File: src/rtl/me_branch_resolve_t.sv
`default_nettype none
// ============================================================================
// me_branch_resolve_t : memory-stage branch/jump resolution with redirect,
//                       wrong-path squash window and performance counters
// Revision: 1.0
// ============================================================================
module me_branch_resolve_t #(
    parameter int XLEN        = 32,
    parameter int FLUSH_DEPTH = 2,
    parameter int CNT_W       = 16
) (
    input  logic             CLK,
    input  logic             RST,
    input  logic             ACT,
    input  logic             STALL,
    input  logic [3:0]       r_me1_branchop_Q,
    input  logic [XLEN-1:0]  r_me1_src1_Q,
    input  logic [XLEN-1:0]  r_me1_src2_Q,
    input  logic [XLEN-1:0]  r_me1_pc_Q,
    input  logic [XLEN-1:0]  r_me1_imm_Q,
    input  logic             r_me1_pred_Q,
    input  logic             cnt_clr,
    output logic             s_me1_pcsrc_Q,
    output logic [XLEN-1:0]  s_me1_target_Q,
    output logic             s_me1_squash_Q,
    output logic             s_me1_busy_Q,
    output logic [CNT_W-1:0] branch_cnt_Q,
    output logic [CNT_W-1:0] mispred_cnt_Q
);

    localparam logic [3:0] c_op_bne  = 4'd2;
    localparam logic [3:0] c_op_beq  = 4'd3;
    localparam logic [3:0] c_op_blt  = 4'd4;
    localparam logic [3:0] c_op_bge  = 4'd5;
    localparam logic [3:0] c_op_bltu = 4'd6;
    localparam logic [3:0] c_op_bgeu = 4'd7;
    localparam logic [3:0] c_op_jal  = 4'd8;
    localparam logic [3:0] c_op_jalr = 4'd9;

    localparam logic [2:0]      c_flush_depth = 3'(FLUSH_DEPTH);
    localparam logic [XLEN-1:0] c_inst_bytes  = XLEN'(4);
    localparam logic [XLEN-1:0] c_lsb_mask    = ~XLEN'(1);
    localparam logic [CNT_W-1:0] c_cnt_one    = CNT_W'(1);

    typedef enum logic [1:0] {
        ST_IDLE     = 2'd0,
        ST_REDIRECT = 2'd1,
        ST_SHADOW   = 2'd2
    } state_t;

    state_t           r_state;
    logic [2:0]       r_shadow_cnt;
    logic             r_pcsrc;
    logic             r_squash;
    logic             r_busy;
    logic [XLEN-1:0]  r_target;
    logic [CNT_W-1:0] r_branch_cnt;
    logic [CNT_W-1:0] r_mispred_cnt;

    logic             w_eq;
    logic             w_lt_s;
    logic             w_lt_u;
    logic             w_taken;
    logic             w_is_branch;
    logic             w_squash_now;
    logic             w_eval;
    logic             w_mis;
    logic [XLEN-1:0]  w_pc_rel;
    logic [XLEN-1:0]  w_jalr_sum;
    logic [XLEN-1:0]  w_seq_pc;
    logic [XLEN-1:0]  w_target;

    assign w_eq   = (r_me1_src1_Q == r_me1_src2_Q);
    assign w_lt_s = ($signed(r_me1_src1_Q) < $signed(r_me1_src2_Q));
    assign w_lt_u = (r_me1_src1_Q < r_me1_src2_Q);

    always_comb begin
        w_taken = 1'b0;
        case (r_me1_branchop_Q)
            c_op_bne:           w_taken = ~w_eq;
            c_op_beq:           w_taken = w_eq;
            c_op_blt:           w_taken = w_lt_s;
            c_op_bge:           w_taken = ~w_lt_s;
            c_op_bltu:          w_taken = w_lt_u;
            c_op_bgeu:          w_taken = ~w_lt_u;
            c_op_jal, c_op_jalr: w_taken = 1'b1;
            default:            w_taken = 1'b0;
        endcase
    end

    assign w_is_branch = (r_me1_branchop_Q >= c_op_bne) && (r_me1_branchop_Q <= c_op_jalr);

    // Adders wrap at XLEN; carries out are intentionally dropped.
    assign w_pc_rel   = r_me1_pc_Q + r_me1_imm_Q;
    assign w_jalr_sum = r_me1_src1_Q + r_me1_imm_Q;
    assign w_seq_pc   = r_me1_pc_Q + c_inst_bytes;

    always_comb begin
        w_target = w_seq_pc;
        if (r_me1_branchop_Q == c_op_jalr) begin
            w_target = w_jalr_sum & c_lsb_mask;
        end else if (w_taken) begin
            w_target = w_pc_rel;
        end
    end

    assign w_squash_now = (r_state != ST_IDLE);
    assign w_eval       = ACT & ~STALL & ~w_squash_now & w_is_branch;
    assign w_mis        = w_eval & (w_taken != r_me1_pred_Q);

    always_ff @(posedge CLK) begin
        if (!RST) begin
            r_state      <= ST_IDLE;
            r_shadow_cnt <= 3'd0;
            r_pcsrc      <= 1'b0;
            r_squash     <= 1'b0;
            r_busy       <= 1'b0;
            r_target     <= '0;
        end else begin
            case (r_state)
                ST_IDLE: begin
                    if (w_mis) begin
                        r_state  <= ST_REDIRECT;
                        r_pcsrc  <= 1'b1;
                        r_busy   <= 1'b1;
                        r_target <= w_target;
                    end
                end
                ST_REDIRECT: begin
                    // Single-cycle pulse regardless of STALL.
                    r_state      <= ST_SHADOW;
                    r_pcsrc      <= 1'b0;
                    r_squash     <= 1'b1;
                    r_shadow_cnt <= c_flush_depth;
                end
                ST_SHADOW: begin
                    if (!STALL) begin
                        if (r_shadow_cnt <= 3'd1) begin
                            r_state      <= ST_IDLE;
                            r_squash     <= 1'b0;
                            r_busy       <= 1'b0;
                            r_shadow_cnt <= 3'd0;
                        end else begin
                            r_shadow_cnt <= r_shadow_cnt - 3'd1;
                        end
                    end
                end
                default: begin
                    r_state  <= ST_IDLE;
                    r_pcsrc  <= 1'b0;
                    r_squash <= 1'b0;
                    r_busy   <= 1'b0;
                end
            endcase
        end
    end

    always_ff @(posedge CLK) begin
        if (!RST) begin
            r_branch_cnt  <= '0;
            r_mispred_cnt <= '0;
        end else if (cnt_clr) begin
            r_branch_cnt  <= '0;
            r_mispred_cnt <= '0;
        end else begin
            if (w_eval && !(&r_branch_cnt)) begin
                r_branch_cnt <= r_branch_cnt + c_cnt_one;
            end
            if (w_mis && !(&r_mispred_cnt)) begin
                r_mispred_cnt <= r_mispred_cnt + c_cnt_one;
            end
        end
    end

    assign s_me1_pcsrc_Q  = r_pcsrc;
    assign s_me1_target_Q = r_target;
    assign s_me1_squash_Q = r_squash;
    assign s_me1_busy_Q   = r_busy;
    assign branch_cnt_Q   = r_branch_cnt;
    assign mispred_cnt_Q  = r_mispred_cnt;

endmodule
`default_nettype wire

File: config.mk
export PLATFORM = asap7
export DESIGN_NAME = me_branch_resolve_t
export DESIGN_NICKNAME = d
export VERILOG_FILES = /design/src/rtl/me_branch_resolve_t.sv
export SDC_FILE = /design/constraint.sdc
export NUM_CORES = 1
export LEC_CHECK = 0
export BUFFER_PORTS_ARGS = -buffer_cell BUFx2_ASAP7_75t_R
export CAP_MARGIN = 40
export CORE_MARGIN = 1
export CORE_UTILIZATION = 30
export CORNER = TC
export DETAILED_ROUTE_END_ITERATION = 10
export SYNTH_ARGS = -nofsm -noshare
export SYNTH_HDL_FRONTEND = slang
export SYNTH_SLANG_ARGS = --single-unit
File: constraint.sdc
# times in ps, capacitances in fF
create_clock -name CLK -period 480 [get_ports CLK]
set_clock_uncertainty 20 [all_clocks]
set_input_delay 48 -clock CLK [delete_from_list [all_inputs] [get_ports CLK]]
set_output_delay 48 -clock CLK [all_outputs]
set_load 1 [all_outputs]
# ---- Yosys cells after proc, flatten, opt, wreduce, memory -nomap -nowiden
# Index checks and enable logic that the tools add are counted.
dict set report word_totals {
  reg_bits 72
  inputBits 138
  output_inout_bits 67
  elab_cells 81
}
dict set report classes {
  add_sub_neg 6
  magnitude_cmp 5
  eq_ne 15
  n_mux 16
  bitwise_logic 13
  reduce_logical 18
}
# operator count
set op_table {}
lappend op_table {{$add A32 B32 Y32} 2}
lappend op_table {{$lt A32 B32 Y1} 2}
lappend op_table {{$mux W32} 2}
lappend op_table {{$add A16 B1 Y16 const B} 2}
lappend op_table {{$add A32 B3 Y32 const B} 1}
lappend op_table {{$eq A32 B32 Y1} 1}
lappend op_table {{$reduce_and A16 Y1} 2}
lappend op_table {{$eq A4 B3 Y1 const B} 4}
lappend op_table {{$not A1 Y1} 9}
lappend op_table {{$eq A4 B2 Y1 const B} 2}
lappend op_table {{$eq A4 B4 Y1 const B} 2}
lappend op_table {{$pmux W1 S7} 1}
lappend op_table {{$mux W2} 3}
lappend op_table {{$mux W3} 2}
lappend op_table {{$ne A2 B2 Y1 const B} 3}
lappend op_table {{$pmux W1 S3} 2}
lappend op_table {{$pmux W2 S3} 1}
lappend op_table {{$pmux W3 S2} 1}
lappend op_table {{$reduce_and A2 Y1} 3}
lappend op_table {{$reduce_and A3 Y1} 2}
lappend op_table {{$and A1 B1 Y1} 4}
lappend op_table {{$ge A4 B2 Y1 const B} 1}
lappend op_table {{$le A4 B4 Y1 const B} 1}
lappend op_table {{$reduce_and A4 Y1} 1}
lappend op_table {{other kinds (12)} 19}

# ---- Longest topological paths before layout
# Gate-level depths: netlist of the first run.
dict set report depth {
  ltp_word 7
  ltp_mapped 15
  ltp_nobuf 14
}

# ---- Least setup slack after synthesis of the first run
# No wires, ideal clock.
dict set report synth_timing {
  path_kind {input to register}
  from {input port r_me1_pc_Q[2]}
  to {register r_target[31], in the netlist s_me1_target_Q[31]}
  setup_ps 20.3
  arrival_time_ps 466.8
  required_ps 439.7
  setup_slack_ps -27.1
  cell_stages 13
  path_buffers 1
  cell_sequence {BUFx6f -> AND5x2 -> AND5x2 -> AND3x2 -> AND4x1 -> AND3x2 -> AND4x2 -> AND5x2 -> AND2x4 -> AND5x2 -> OR3x1 -> AO21x1 -> AO32x2}
}
dict set report synth_via {
  elab_chain_len 3
  elab_cells_between_ends 4
  classes_between {2 x add/sub; 2 x mux}
}
# item line_no
set synth_lines {}
lappend synth_lines {{start, declared} 19} ;# input logic [XLEN-1:0] r_me1_pc_Q,
lappend synth_lines {{$add A32 B3 Y32 or $add A32 B32 Y32 (tied branches)} {96, 94}}
lappend synth_lines {{$mux W32 *} 102} ;# end else if (w_taken) begin
lappend synth_lines {{$mux W32 *} 100} ;# if (r_me1_branchop_Q == c_op_jalr) begin
lappend synth_lines {{end signal, assigned} 126} ;# r_target <= w_target;
lappend synth_lines {{end, declared} 56} ;# logic [XLEN-1:0] r_target;
# Mark *: on every way between the ends. The rest lies on a longest branch, timed or not.
# A chain may end at the register's enable or synchronous reset.

# ---- Worst setup path in the final report of the first run
dict set report layout_timing {
  from {register r_mispred_cnt[0], in the netlist mispred_cnt_Q[0]}
  to {register r_mispred_cnt[11], in the netlist mispred_cnt_Q[11]}
}
dict set report layout_via {
  elab_chain_len 3
  elab_cells_between_ends 4
  classes_between {1 x add/sub; 3 x reduce/logical}
}
# item line_no
set layout_lines {}
lappend layout_lines {{start, declared} 58} ;# logic [CNT_W-1:0] r_mispred_cnt;
lappend layout_lines {{start signal, assigned} 170} ;# r_mispred_cnt <= r_mispred_cnt + c_cnt_one;
lappend layout_lines {{branches (longest 3 deep; another with $add A16 B1 Y16)} n/a}
# Parallel ways; which one is timed is not known.

==> results of run 1 <==
## cell families (layout without fill, tap and decap cells)
logic type,after synthesis,count (layout),share of synthesized area [%]
AO/OA/AOI/OAI,306,306,24.4
XOR/XNOR,178,178,19.7
adder cells (fa/ha/maj),76,76,7.00
buffers and inverters,206,469,8.26
flip-flops,72,72,14.5
AND/OR/NAND/NOR,403,403,26.1
## final timing paths
kind	start	to	slack, ps
setup reg to reg	mispred_cnt_Q[0]$_SDFFE_PP0P_	mispred_cnt_Q[11]$_SDFFE_PP0P_	14
hold / removal	RST	r_shadow_cnt[0]$_SDFFE_PN0P_	11
setup / recovery	mispred_cnt_Q[0]$_SDFFE_PP0P_	mispred_cnt_Q[11]$_SDFFE_PP0P_	14
hold reg to reg	mispred_cnt_Q[15]$_SDFFE_PP0P_	mispred_cnt_Q[15]$_SDFFE_PP0P_	36
## worst register-to-register path: cells and delay by family, from the launching register on
family / cells / stage delay [ps]
simple gates: 9 / 302
flops: 1 / 55
buf+inv: 1 / 35
compound gates: 2 / 49
## flip-flops by register name, indices dropped and copies added, names as in the netlist
name,flops
branch_cnt_Q,16
mispred_cnt_Q,16
r_shadow_cnt,3
r_state,2
s_me1_busy_Q,1
s_me1_pcsrc_Q,1
s_me1_squash_Q,1
s_me1_target_Q,32
## per-layer routing
| metal | vias to the layer above | wire [µm] | track usage (%) |
|---|---|---|---|
| M1 | 4793 | - | - |
| M2 | 6425 | 1600 | 18.4 |
| M3 | 564 | 1660 | 14.4 |
| M4 | 122 | 403 | 3.34 |
| M5 | 0 | 182 | 2.57 |
| M6 | 0 | 0 | 0 |
| M7 | - | 0 | 0 |
## layout make-up
| class | count | area (µm²) |
|---|---|---|
| Fill cell | 2373 | 306 |
| Multi-Input combinational cell | 963 | 112 |
| Timing Repair Buffer | 333 | 26.9 |
| Sequential cell | 72 | 21.0 |
| Inverter | 120 | 5.25 |
| Tap cell | 162 | 4.72 |
| Clock buffer | 14 | 2.93 |
| Clock inverter | 2 | 0.437 |
## power breakdown
group          total [µW]  switching [µW]  internal (µW)  leakage, µW
logic                 362             157            206        0.138
clock network         200            72.4            128      0.00456
registers             186            1.74            185       0.0158
total                 749             231            518        0.158
## placed cells by master, fill, tap and decap left out, types with 8 or more instances in the layout
| master | n |
|---|---|
| XOR2x2 | 109 |
| AO32x1 | 11 |
| BUFx8 | 9 |
| AO221x1 | 21 |
| AO31x2 | 9 |
| BUFx6f | 12 |
| AOI21x1 | 11 |
| NOR2x1 | 12 |
| AO21x1 | 110 |
| OR2x2 | 29 |
| INVx1 | 120 |
| OA211x2 | 47 |
| BUFx2 | 205 |
| AOI211x1 | 8 |
| AND2x2 | 143 |
| OR4x1 | 8 |
| AND4x1 | 23 |
| MAJx2 | 74 |
| OR3x1 | 40 |
| AND3x1 | 77 |
| XNOR2x2 | 69 |
| OAI21x1 | 24 |
| OA21x2 | 43 |
| BUFx3 | 117 |
| DFFHQNx1 | 72 |
| NAND2x1 | 40 |
## per-stage QoR
step	instance area, µm²	setup TNS (ps)	utilization (%)	cells
floorplan	146	-147	-	1241
global placement	170	-499	35.4	1647
detailed placement	170	-613	35.4	1647
CTS	173	0	36.1	1663
global route	173	-5.11	36.1	1666
finish	173	0	36.1	1666
==> results.ini, run 1 <==
[run_status]
status=complete, no violations

[global_route]
grt_overflow=0
track_usage_pct=7.88
grt_pass1_wl_um=5800
grt_pass1_vias=11000
grt_start_max_net_pins=38

[cts]
cts_made_buffers=9
postCtsHoldBufs=0
cts_resized=0
clk_latency_ps=54
clock-sinks=72
path_clk_slew_ps=17
cts_tree=built
cts_buffer_depth=2
clockRootBuffer=BUFx8
htreeDepth=3
post-cts-setup-buffers=0

[routing]
drt_iter0_drc=285
wire_per_inst_um=2.31
drc=0
ant_nets=0
routed_wl_um=3850
drt_pass1_iterations=4
via_per_inst=7.15
num_vias=11900

[sta]
setup_ws_ps=13.5
slew_headroom_pct=57.9
setup_viol=0
worst_slew_pin_slew_ps=135
period_minus_slack_ps=466
rsz0062_at_grt=yes
period_share_pct=97.2
hold_slack_ps=10.7
maxSlewViolCount=0
max_freq_mhz=2140
finalHoldViolCount=0

[logic_synthesis]
syn_inst=1241
yosysMostFrequentCell=AND2x2
ys_warn_count=1
synthDistinctLibCells=43
syn_area_um2=145
avgSynthCellArea_um2=0.116
syn-num-nets=1381
yosys-top-cells-count=144 x AND2x2, 120 x INVx1, 110 x AO21x1, 109 x XOR2x2, 79 x AND3x1
synth_seq_cells=72
async_flop_share_pct=0
synth_area_leaders=DFFHQNx1 15%, XOR2x2 12%, AND2x2 8.7%, XNOR2x2 7.7%, MAJx2 6.7%
yosysTopAreaCell=DFFHQNx1
synthFlopType=DFFHQNx1
yosysSeqAreaShare_pct=14.5
synth_top_area_share_pct=14.5

[floorplan]
pin_count=205
die_area_um2=574
initial_core_util_pct=30.1
fp.dieW_um=24.0
row_count=81
die_h_um=24.0
core_region_area_um2=479

[placement]
place_hpwl_um=3340
pre_cts_slack_ps=-22.5
gp_congestion=0.579
io_buffers=204

[worst_hold_path]
hp-class=input pin to flop
min_path_cells=2

[finish]
num-nets-final=1639
drive_gt1_share_pct=59.8
insertedDiodeCount=0
syn_to_final_growth_pct=19.9

[critical_path]
crit_fanout=9
endpoint_kind=flop
arrival_ps=494
slowest_delay_ps=55
worst_path_max_delay_cell=DFFHQNx1
worst-path-stages=12
cp.required_ps=507
cpLargestDelayFamily=simple AND/OR/NAND/NOR gates
cpMostUsedCell=OR3x1
worst_setup_path_start_kind=flop
path_buf_inv=1
crit_type=flop to flop
path_cells=OR3x1 -> OR2x2 -> OR3x1 -> OR3x1 -> OR3x1 -> OR3x1 -> OR3x1 -> OR3x1 -> NAND2x1 -> BUFx3 -> OAI21x1 -> OA211x2
rr_worst_depth=12

[pwr]
p_total_uw=749
power_density_mw_per_mm2=4320
vdd_drop_max_mv=2.73
p_leak_uw=0.158

[job]
maxCapViolCount=0

No activity file was read; power rests on OpenSTA's default activity.
==> inputs of run 2 (changes only) <==
Clock period 480 ps to 426 ps, I/O delays scaled along.
==> run 2 against run 1 <==
  * The flow now finishes with violations (setup timing)
  * Global-route usage rose by 0.23 points
  * Largest power group unchanged
  * Setup slack got worse by 38 ps
  * Via count rose by 4.5%
  * Critical path type unchanged
  * Die area did not move
  * Highest routed layer unchanged
  * Register-to-register slack got worse by 38 ps
  * Wire length rose by 3.6%
  * Core utilization rose by 3.2 points
  * Sequential share of layout area fell by 0.97 points
  * Clock power fell by 12%
==> results.ini, run 2 (synthesized netlist as in run 1, its figures left out) <==
[floorplan]
die_area_um2=574  ; unchanged
pin_count=205  ; unchanged
die_h_um=24.0  ; unchanged
core_region_area_um2=479  ; unchanged
initial_core_util_pct=30.1  ; unchanged
fp.dieW_um=24.0  ; unchanged
row_count=81  ; unchanged

[finish]
final_cell_mix=217 x BUFx3, 174 x BUFx2, 134 x AND2x2, 120 x INVx1, 109 x XOR2x2  ; was 205 x BUFx2, 143 x AND2x2, 120 x INVx1, 117 x BUFx3, 110 x AO21x1
finalCoreUtilization_pct=39.3  ; was 36.1%
final_common_cell=BUFx3  ; was BUFx2
num-nets-final=1758  ; was 1639
syn_to_final_growth_pct=30.4  ; was 19.9%
multiInputGateArea_um2=114  ; was 112 µm²
fill_cells=2395  ; was 2373
largest_reg_flops=32  ; unchanged
insertedDiodeCount=0  ; unchanged
regArea_um2=21.0  ; unchanged
drive_gt1_share_pct=63.6  ; was 59.8%
final_cells=1785  ; was 1666

[cts]
clock-sinks=72  ; unchanged
path_clk_slew_ps=17  ; about the same
cts_tree=built  ; unchanged
clk_latency_ps=55  ; was 54 ps
postCtsHoldBufs=0  ; unchanged
clockRootBuffer=BUFx8  ; unchanged
htreeDepth=3  ; unchanged
cts_buffer_depth=2  ; unchanged
cts_made_buffers=9  ; unchanged

[routing]
wire_per_inst_um=2.23  ; was 2.31 µm
topRoutingLayerUsed=M5  ; unchanged
drt-m2-wl_um=1620  ; was 1600 µm
via_per_inst=6.97  ; was 7.15
drt_iter0_drc=212  ; was 285
drc=0  ; unchanged
ant_nets=0  ; unchanged
num_vias=12400  ; was 11900
m4_length_um=437  ; was 403 µm
m3WireLength_um=1790  ; was 1660 µm
drt_pass1_iterations=6  ; was 4
routed_wl_um=3990  ; was 3850 µm

[critical_path]
cpMostUsedCell=OR3x1  ; unchanged
crit_fanout=8  ; was 9
endpoint_kind=flop  ; unchanged
path_buf_inv=1  ; unchanged
crit_type=flop to flop  ; unchanged
r2r-start=mispred_cnt_Q[2]$_SDFFE_PP0P_  ; was mispred_cnt_Q[0]$_SDFFE_PP0P_
arrival_ps=472  ; was 494 ps
worst_setup_path_start_kind=flop  ; unchanged
slowest_delay_ps=56  ; was 55 ps
path_cells=OR3x1 -> OR2x2 -> OR3x1 -> OR3x1 -> OR3x1 -> OR3x1 -> OR3x1 -> OR3x1 -> NAND2x2 -> BUFx6f -> OR3x1 -> AND3x1  ; was OR3x1 -> OR2x2 -> OR3x1 -> OR3x1 -> OR3x1 -> OR3x1 -> OR3x1 -> OR3x1 -> NAND2x1 -> BUFx3 -> OAI21x1 -> OA211x2
cpLargestDelayFamily=simple AND/OR/NAND/NOR gates  ; unchanged
worst-path-stages=12  ; unchanged
rr_worst_depth=12  ; unchanged
startpoint=mispred_cnt_Q[2]$_SDFFE_PP0P_  ; was mispred_cnt_Q[0]$_SDFFE_PP0P_
cp-endpoint=mispred_cnt_Q[8]$_SDFFE_PP0P_  ; was mispred_cnt_Q[11]$_SDFFE_PP0P_
reg2reg_slack_ps=-24  ; was 14 ps
timing.rr.end=mispred_cnt_Q[8]$_SDFFE_PP0P_  ; was mispred_cnt_Q[11]$_SDFFE_PP0P_
worst_path_max_delay_cell=DFFHQNx1  ; unchanged
cp.required_ps=448  ; was 507 ps

[sta]
period_minus_slack_ps=450  ; was 466 ps
maxSlewViolCount=0  ; unchanged
worst_slew_pin_slew_ps=131  ; was 135 ps
slew_headroom_pct=59.2  ; was 57.9%
tns_ps=-267  ; was 0 ps
rsz0062_at_grt=yes  ; unchanged
setup_viol=19  ; was 0
setup_ws_ps=-24.0  ; was 13.5 ps
max_freq_mhz=2220  ; was 2140 MHz
finalHoldViolCount=0  ; unchanged
period_share_pct=106  ; was 97.2%

[run_status]
status=complete, but fails checks  ; was complete, no violations
violations=setup timing

[pwr]
vdd_drop_max_mv=3.46  ; was 2.73 mV
power_density_mw_per_mm2=4490  ; was 4320 mW/mm²
p_leak_uw=0.181  ; was 0.158 µW

[placement]
pre_cts_slack_ps=-73.7  ; was -22.5 ps
gp_congestion=0.582  ; was 0.579
io_buffers=204  ; unchanged
place_hpwl_um=3430  ; was 3340 µm
dp.cells=1741  ; was 1647

[global_route]
grt_pass1_vias=11400  ; was 11000
grt_pass1_wl_um=5990  ; was 5800 µm
grt_overflow=0  ; unchanged
track_usage_pct=8.11  ; was 7.88%
grt_start_max_net_pins=31  ; was 38

[worst_hold_path]
hp-class=input pin to flop  ; unchanged

[job]
maxCapViolCount=0  ; unchanged

[run 2: changes by cell type in the layout (fill, tap and decap cells not counted), sizes merged]
| cell | before | now |
|---|---|---|
| BUF | 347 | 460 |
| INV | 121 | 124 |
| NAND3 | 3 | 4 |
| AND3 | 82 | 83 |
| CKINVDC | 1 | 2 |
[run 2: how the worst min path moves through the flow]
stage                                    from  slack [ps]                             end  depth (start not counted)
2_1_floorplan   mispred_cnt_Q[9]$_SDFFE_PP0P_          35   mispred_cnt_Q[9]$_SDFFE_PP0P_                          1
3_3_place_gp   mispred_cnt_Q[15]$_SDFFE_PP0P_          37  mispred_cnt_Q[15]$_SDFFE_PP0P_                          1
4_1_cts                               cnt_clr           7  mispred_cnt_Q[15]$_SDFFE_PP0P_                          4
3_5_place_dp   mispred_cnt_Q[15]$_SDFFE_PP0P_          38  mispred_cnt_Q[15]$_SDFFE_PP0P_                          1
6_report                              cnt_clr          11  mispred_cnt_Q[15]$_SDFFE_PP0P_                          4
5_1_grt                               cnt_clr          10  mispred_cnt_Q[15]$_SDFFE_PP0P_                          4
[run 2: repair_timing]
action                                  4_1_cts  5_1_grt
setup buffers                                10       11
resized for setup                            58       68
endpoints found under the setup margin       39       47
pin swaps                                    62       77
cloned                                        4        4
[run 2: tightest hold or removal path, stage by stage]
cell and delay [ps]:
BUFx2 14, INVx1 12, NAND2x1 19, AOI21x1 10
[run 2: per-stage QoR]
stage	area [µm²]	total power [µW]	hold slack, ps
floorplan	148	546	34.5
global placement	179	653	36.6
detailed placement	179	656	38.3
CTS	184	839	6.97
global route	188	874	10.3
finish	188	847	11.1
[run 2: report_power, final]
group	switching, µW	internal [µW]
registers	1.85	208
logic	189	272
clock network	86.0	90.3
[run 2: area by class of cell]
cell class,instances,area share (%)
Clock buffer,10,0.944
Clock inverter,6,0.542
Inverter,120,2.78
Multi-Input combinational cell,965,60.3
Sequential cell,72,11.1
Tap cell,162,2.51
Timing Repair Buffer,450,21.8
[run 2: routing by layer]
metal / global-route usage (%) / up-vias
M6: 0 / 0
M2: 18.9 / 6624
M1: - / 5034
M5: 1.88 / 0
M3: 15.5 / 663
M7: 0 / -
M4: 3.39 / 123
==> inputs of run 3 (changes only) <==
Clock period 426 ps to 410 ps, I/O delays scaled along.
==> run 3 against run 2 <==
  * Via count is 1.1% higher
  * Critical path depth is 1 higher
  * Core utilization is 0.78 points higher
  * The run still ends with setup timing unresolved
  * Global-route usage is 0.066 points higher
  * Die area stayed put
  * Setup slack worse by 32 ps
  * Cell count is 2.0% higher
==> results.ini, run 3 (synthesized netlist as in run 1, its figures left out) <==
[finish]
final_cell_mix=249 x BUFx3, 164 x BUFx2, 135 x AND2x2, 120 x INVx1, 109 x XOR2x2  ; was 217 x BUFx3, 174 x BUFx2, 134 x AND2x2, 120 x INVx1, 109 x XOR2x2
finalCoreUtilization_pct=40.1  ; was 39.3%
final_cells=1821  ; was 1785
syn_to_final_growth_pct=33.0  ; was 30.4%
insertedDiodeCount=0  ; unchanged
num-nets-final=1794  ; was 1758
fill_cells=2425  ; was 2395
drive_gt1_share_pct=64.5  ; was 63.6%
largest_reg_flops=32  ; unchanged
final_common_cell=BUFx3  ; unchanged

[routing]
num_vias=12600  ; was 12400
drc=0  ; unchanged
routed_wl_um=4020  ; was 3990 µm
via_per_inst=6.91  ; was 6.97
drt_iter0_drc=232  ; was 212
wire_per_inst_um=2.21  ; was 2.23 µm
m3WireLength_um=1860  ; was 1790 µm
drt-m2-wl_um=1620  ; about the same
drt_pass1_iterations=4  ; was 6
m4_length_um=425  ; was 437 µm
ant_nets=0  ; unchanged

[placement]
pre_cts_slack_ps=-92.2  ; was -73.7 ps
dp.cells=1760  ; was 1741
place_hpwl_um=3450  ; was 3430 µm
gp_congestion=0.563  ; was 0.582
io_buffers=204  ; unchanged

[cts]
clockRootBuffer=BUFx8  ; unchanged
path_clk_slew_ps=15  ; was 17 ps
cts_buffer_depth=2  ; unchanged
cts_tree=built  ; unchanged
clock-sinks=72  ; unchanged
htreeDepth=3  ; unchanged
clk_latency_ps=54  ; was 55 ps
postCtsHoldBufs=0  ; unchanged
cts_made_buffers=9  ; unchanged

[pwr]
p_sw_share_pct=32.0  ; was 32.7%
p_seq_share_pct=24.6  ; was 24.8%
p_int_uw=603  ; was 570 µW
power_frac_clock_pct=19.5  ; was 20.8%
power_frac_comb_pct=55.8  ; was 54.4%
p_leak_uw=0.188  ; was 0.181 µW
power.switching_uw=283  ; was 277 µW
vdd_drop_max_mv=3.48  ; was 3.46 mV
power_density_mw_per_mm2=4610  ; was 4490 mW/mm²

[floorplan]
fp.dieW_um=24.0  ; unchanged
pin_count=205  ; unchanged
die_h_um=24.0  ; unchanged
row_count=81  ; unchanged
initial_core_util_pct=30.1  ; unchanged
die_area_um2=574  ; unchanged
core_region_area_um2=479  ; unchanged

[critical_path]
cp.required_ps=438  ; was 448 ps
crit_type=flop to flop  ; unchanged
arrival_ps=494  ; was 472 ps
crit_fanout=6  ; was 8
worst_setup_path_start_kind=flop  ; unchanged
endpoint_kind=flop  ; unchanged

[sta]
setup_ws_ps=-56.3  ; was -24.0 ps
hold_slack_ps=6.68  ; was 11.1 ps
maxSlewViolCount=0  ; unchanged
setup_viol=48  ; was 19
period_minus_slack_ps=466  ; was 450 ps
max_freq_mhz=2140  ; was 2220 MHz
slew_headroom_pct=62.8  ; was 59.2%
finalHoldViolCount=0  ; unchanged
period_share_pct=114  ; was 106%
rsz0062_at_grt=yes  ; unchanged
worst_slew_pin_slew_ps=119  ; was 131 ps
tns_ps=-1238  ; was -267 ps

[worst_hold_path]
hp-class=input pin to flop  ; unchanged

[job]
maxCapViolCount=0  ; unchanged

[global_route]
grt_pass1_vias=11600  ; was 11400
track_usage_pct=8.18  ; was 8.11%
grt_overflow=0  ; unchanged
grt_pass1_wl_um=6050  ; was 5990 µm
grt_start_max_net_pins=31  ; unchanged

[run_status]
violations=setup timing  ; unchanged
status=complete, but fails checks  ; unchanged

run 3: cell types whose count changed in the layout (fill, tap and decap cells not counted), sizes merged:
cell	delta
CKINVDC	-2
NAND3	-1
BUF	+39
run 3: final cells by class:
| cell class | instances | area [µm²] | area share [%] |
|---|---|---|---|
| clock buffers | 12 | 1.92 | 1.00 |
| inverters | 120 | 5.25 | 2.73 |
| well taps | 162 | 4.72 | 2.46 |
| clock inverters | 4 | 0.321 | 0.167 |
| flip-flops and latches | 72 | 21.0 | 10.9 |
| repair buffers | 487 | 45.3 | 23.6 |
| multi-input cells | 964 | 114 | 59.2 |
run 3: stage by stage:
stage,instance area [µm²],power [µW]
global route,192,914
detailed placement,181,687
global placement,181,684
CTS,189,878
floorplan,148,567
finish,192,886
run 3: path summary, 6_finish.rpt:
| kind | startpoint | end | slack, ps | cells past startpoint |
|---|---|---|---|---|
| max | mispred_cnt_Q[2]$_SDFFE_PP0P_ | mispred_cnt_Q[10]$_SDFFE_PP0P_ | -56 | 13 |
| min | cnt_clr | mispred_cnt_Q[15]$_SDFFE_PP0P_ | 7 | 4 |
| max reg2reg | mispred_cnt_Q[2]$_SDFFE_PP0P_ | mispred_cnt_Q[10]$_SDFFE_PP0P_ | -56 | 13 |
| min reg2reg | mispred_cnt_Q[15]$_SDFFE_PP0P_ | mispred_cnt_Q[15]$_SDFFE_PP0P_ | 38 | 1 |
run 3: power by group through the flow:
stage,sequential [µW],clock [µW],combinational [µW]
3_3_place_gp,225,0,459
3_5_place_dp,226,0,461
4_1_cts,219,174,485
6_report,218,173,495
2_1_floorplan,225,0,342
5_1_grt,218,180,515
run 3: routing by layer:
layer / share of wire (%) / up-vias / global-route usage, %
M1: - / 5104 / -
M2: 40 / 6713 / 18.7
M3: 46 / 652 / 16.2
M4: 11 / 117 / 3.23
M5: 3.0 / 0 / 1.65
M6: 0 / 0 / 0
M7: 0 / - / 0
run 3: timing repair:
item,CTS,global route
resized for setup,112,39
cloned,6,2
setup buffers,24,15
pin swaps,57,64
endpoints found under the setup margin,50,49
run 3: critical path, stage by stage, from the launching register on:
cell	delay, ps
DFFHQNx1	55
OR3x1	35
OR2x2	27
OR3x1	30
OR3x1	37
OR3x1	37
OR3x1	34
OR3x1	34
OR3x1	35
NAND2x1	22
BUFx6f	25
BUFx12f	19
OAI21x1	8
OA211x2	38
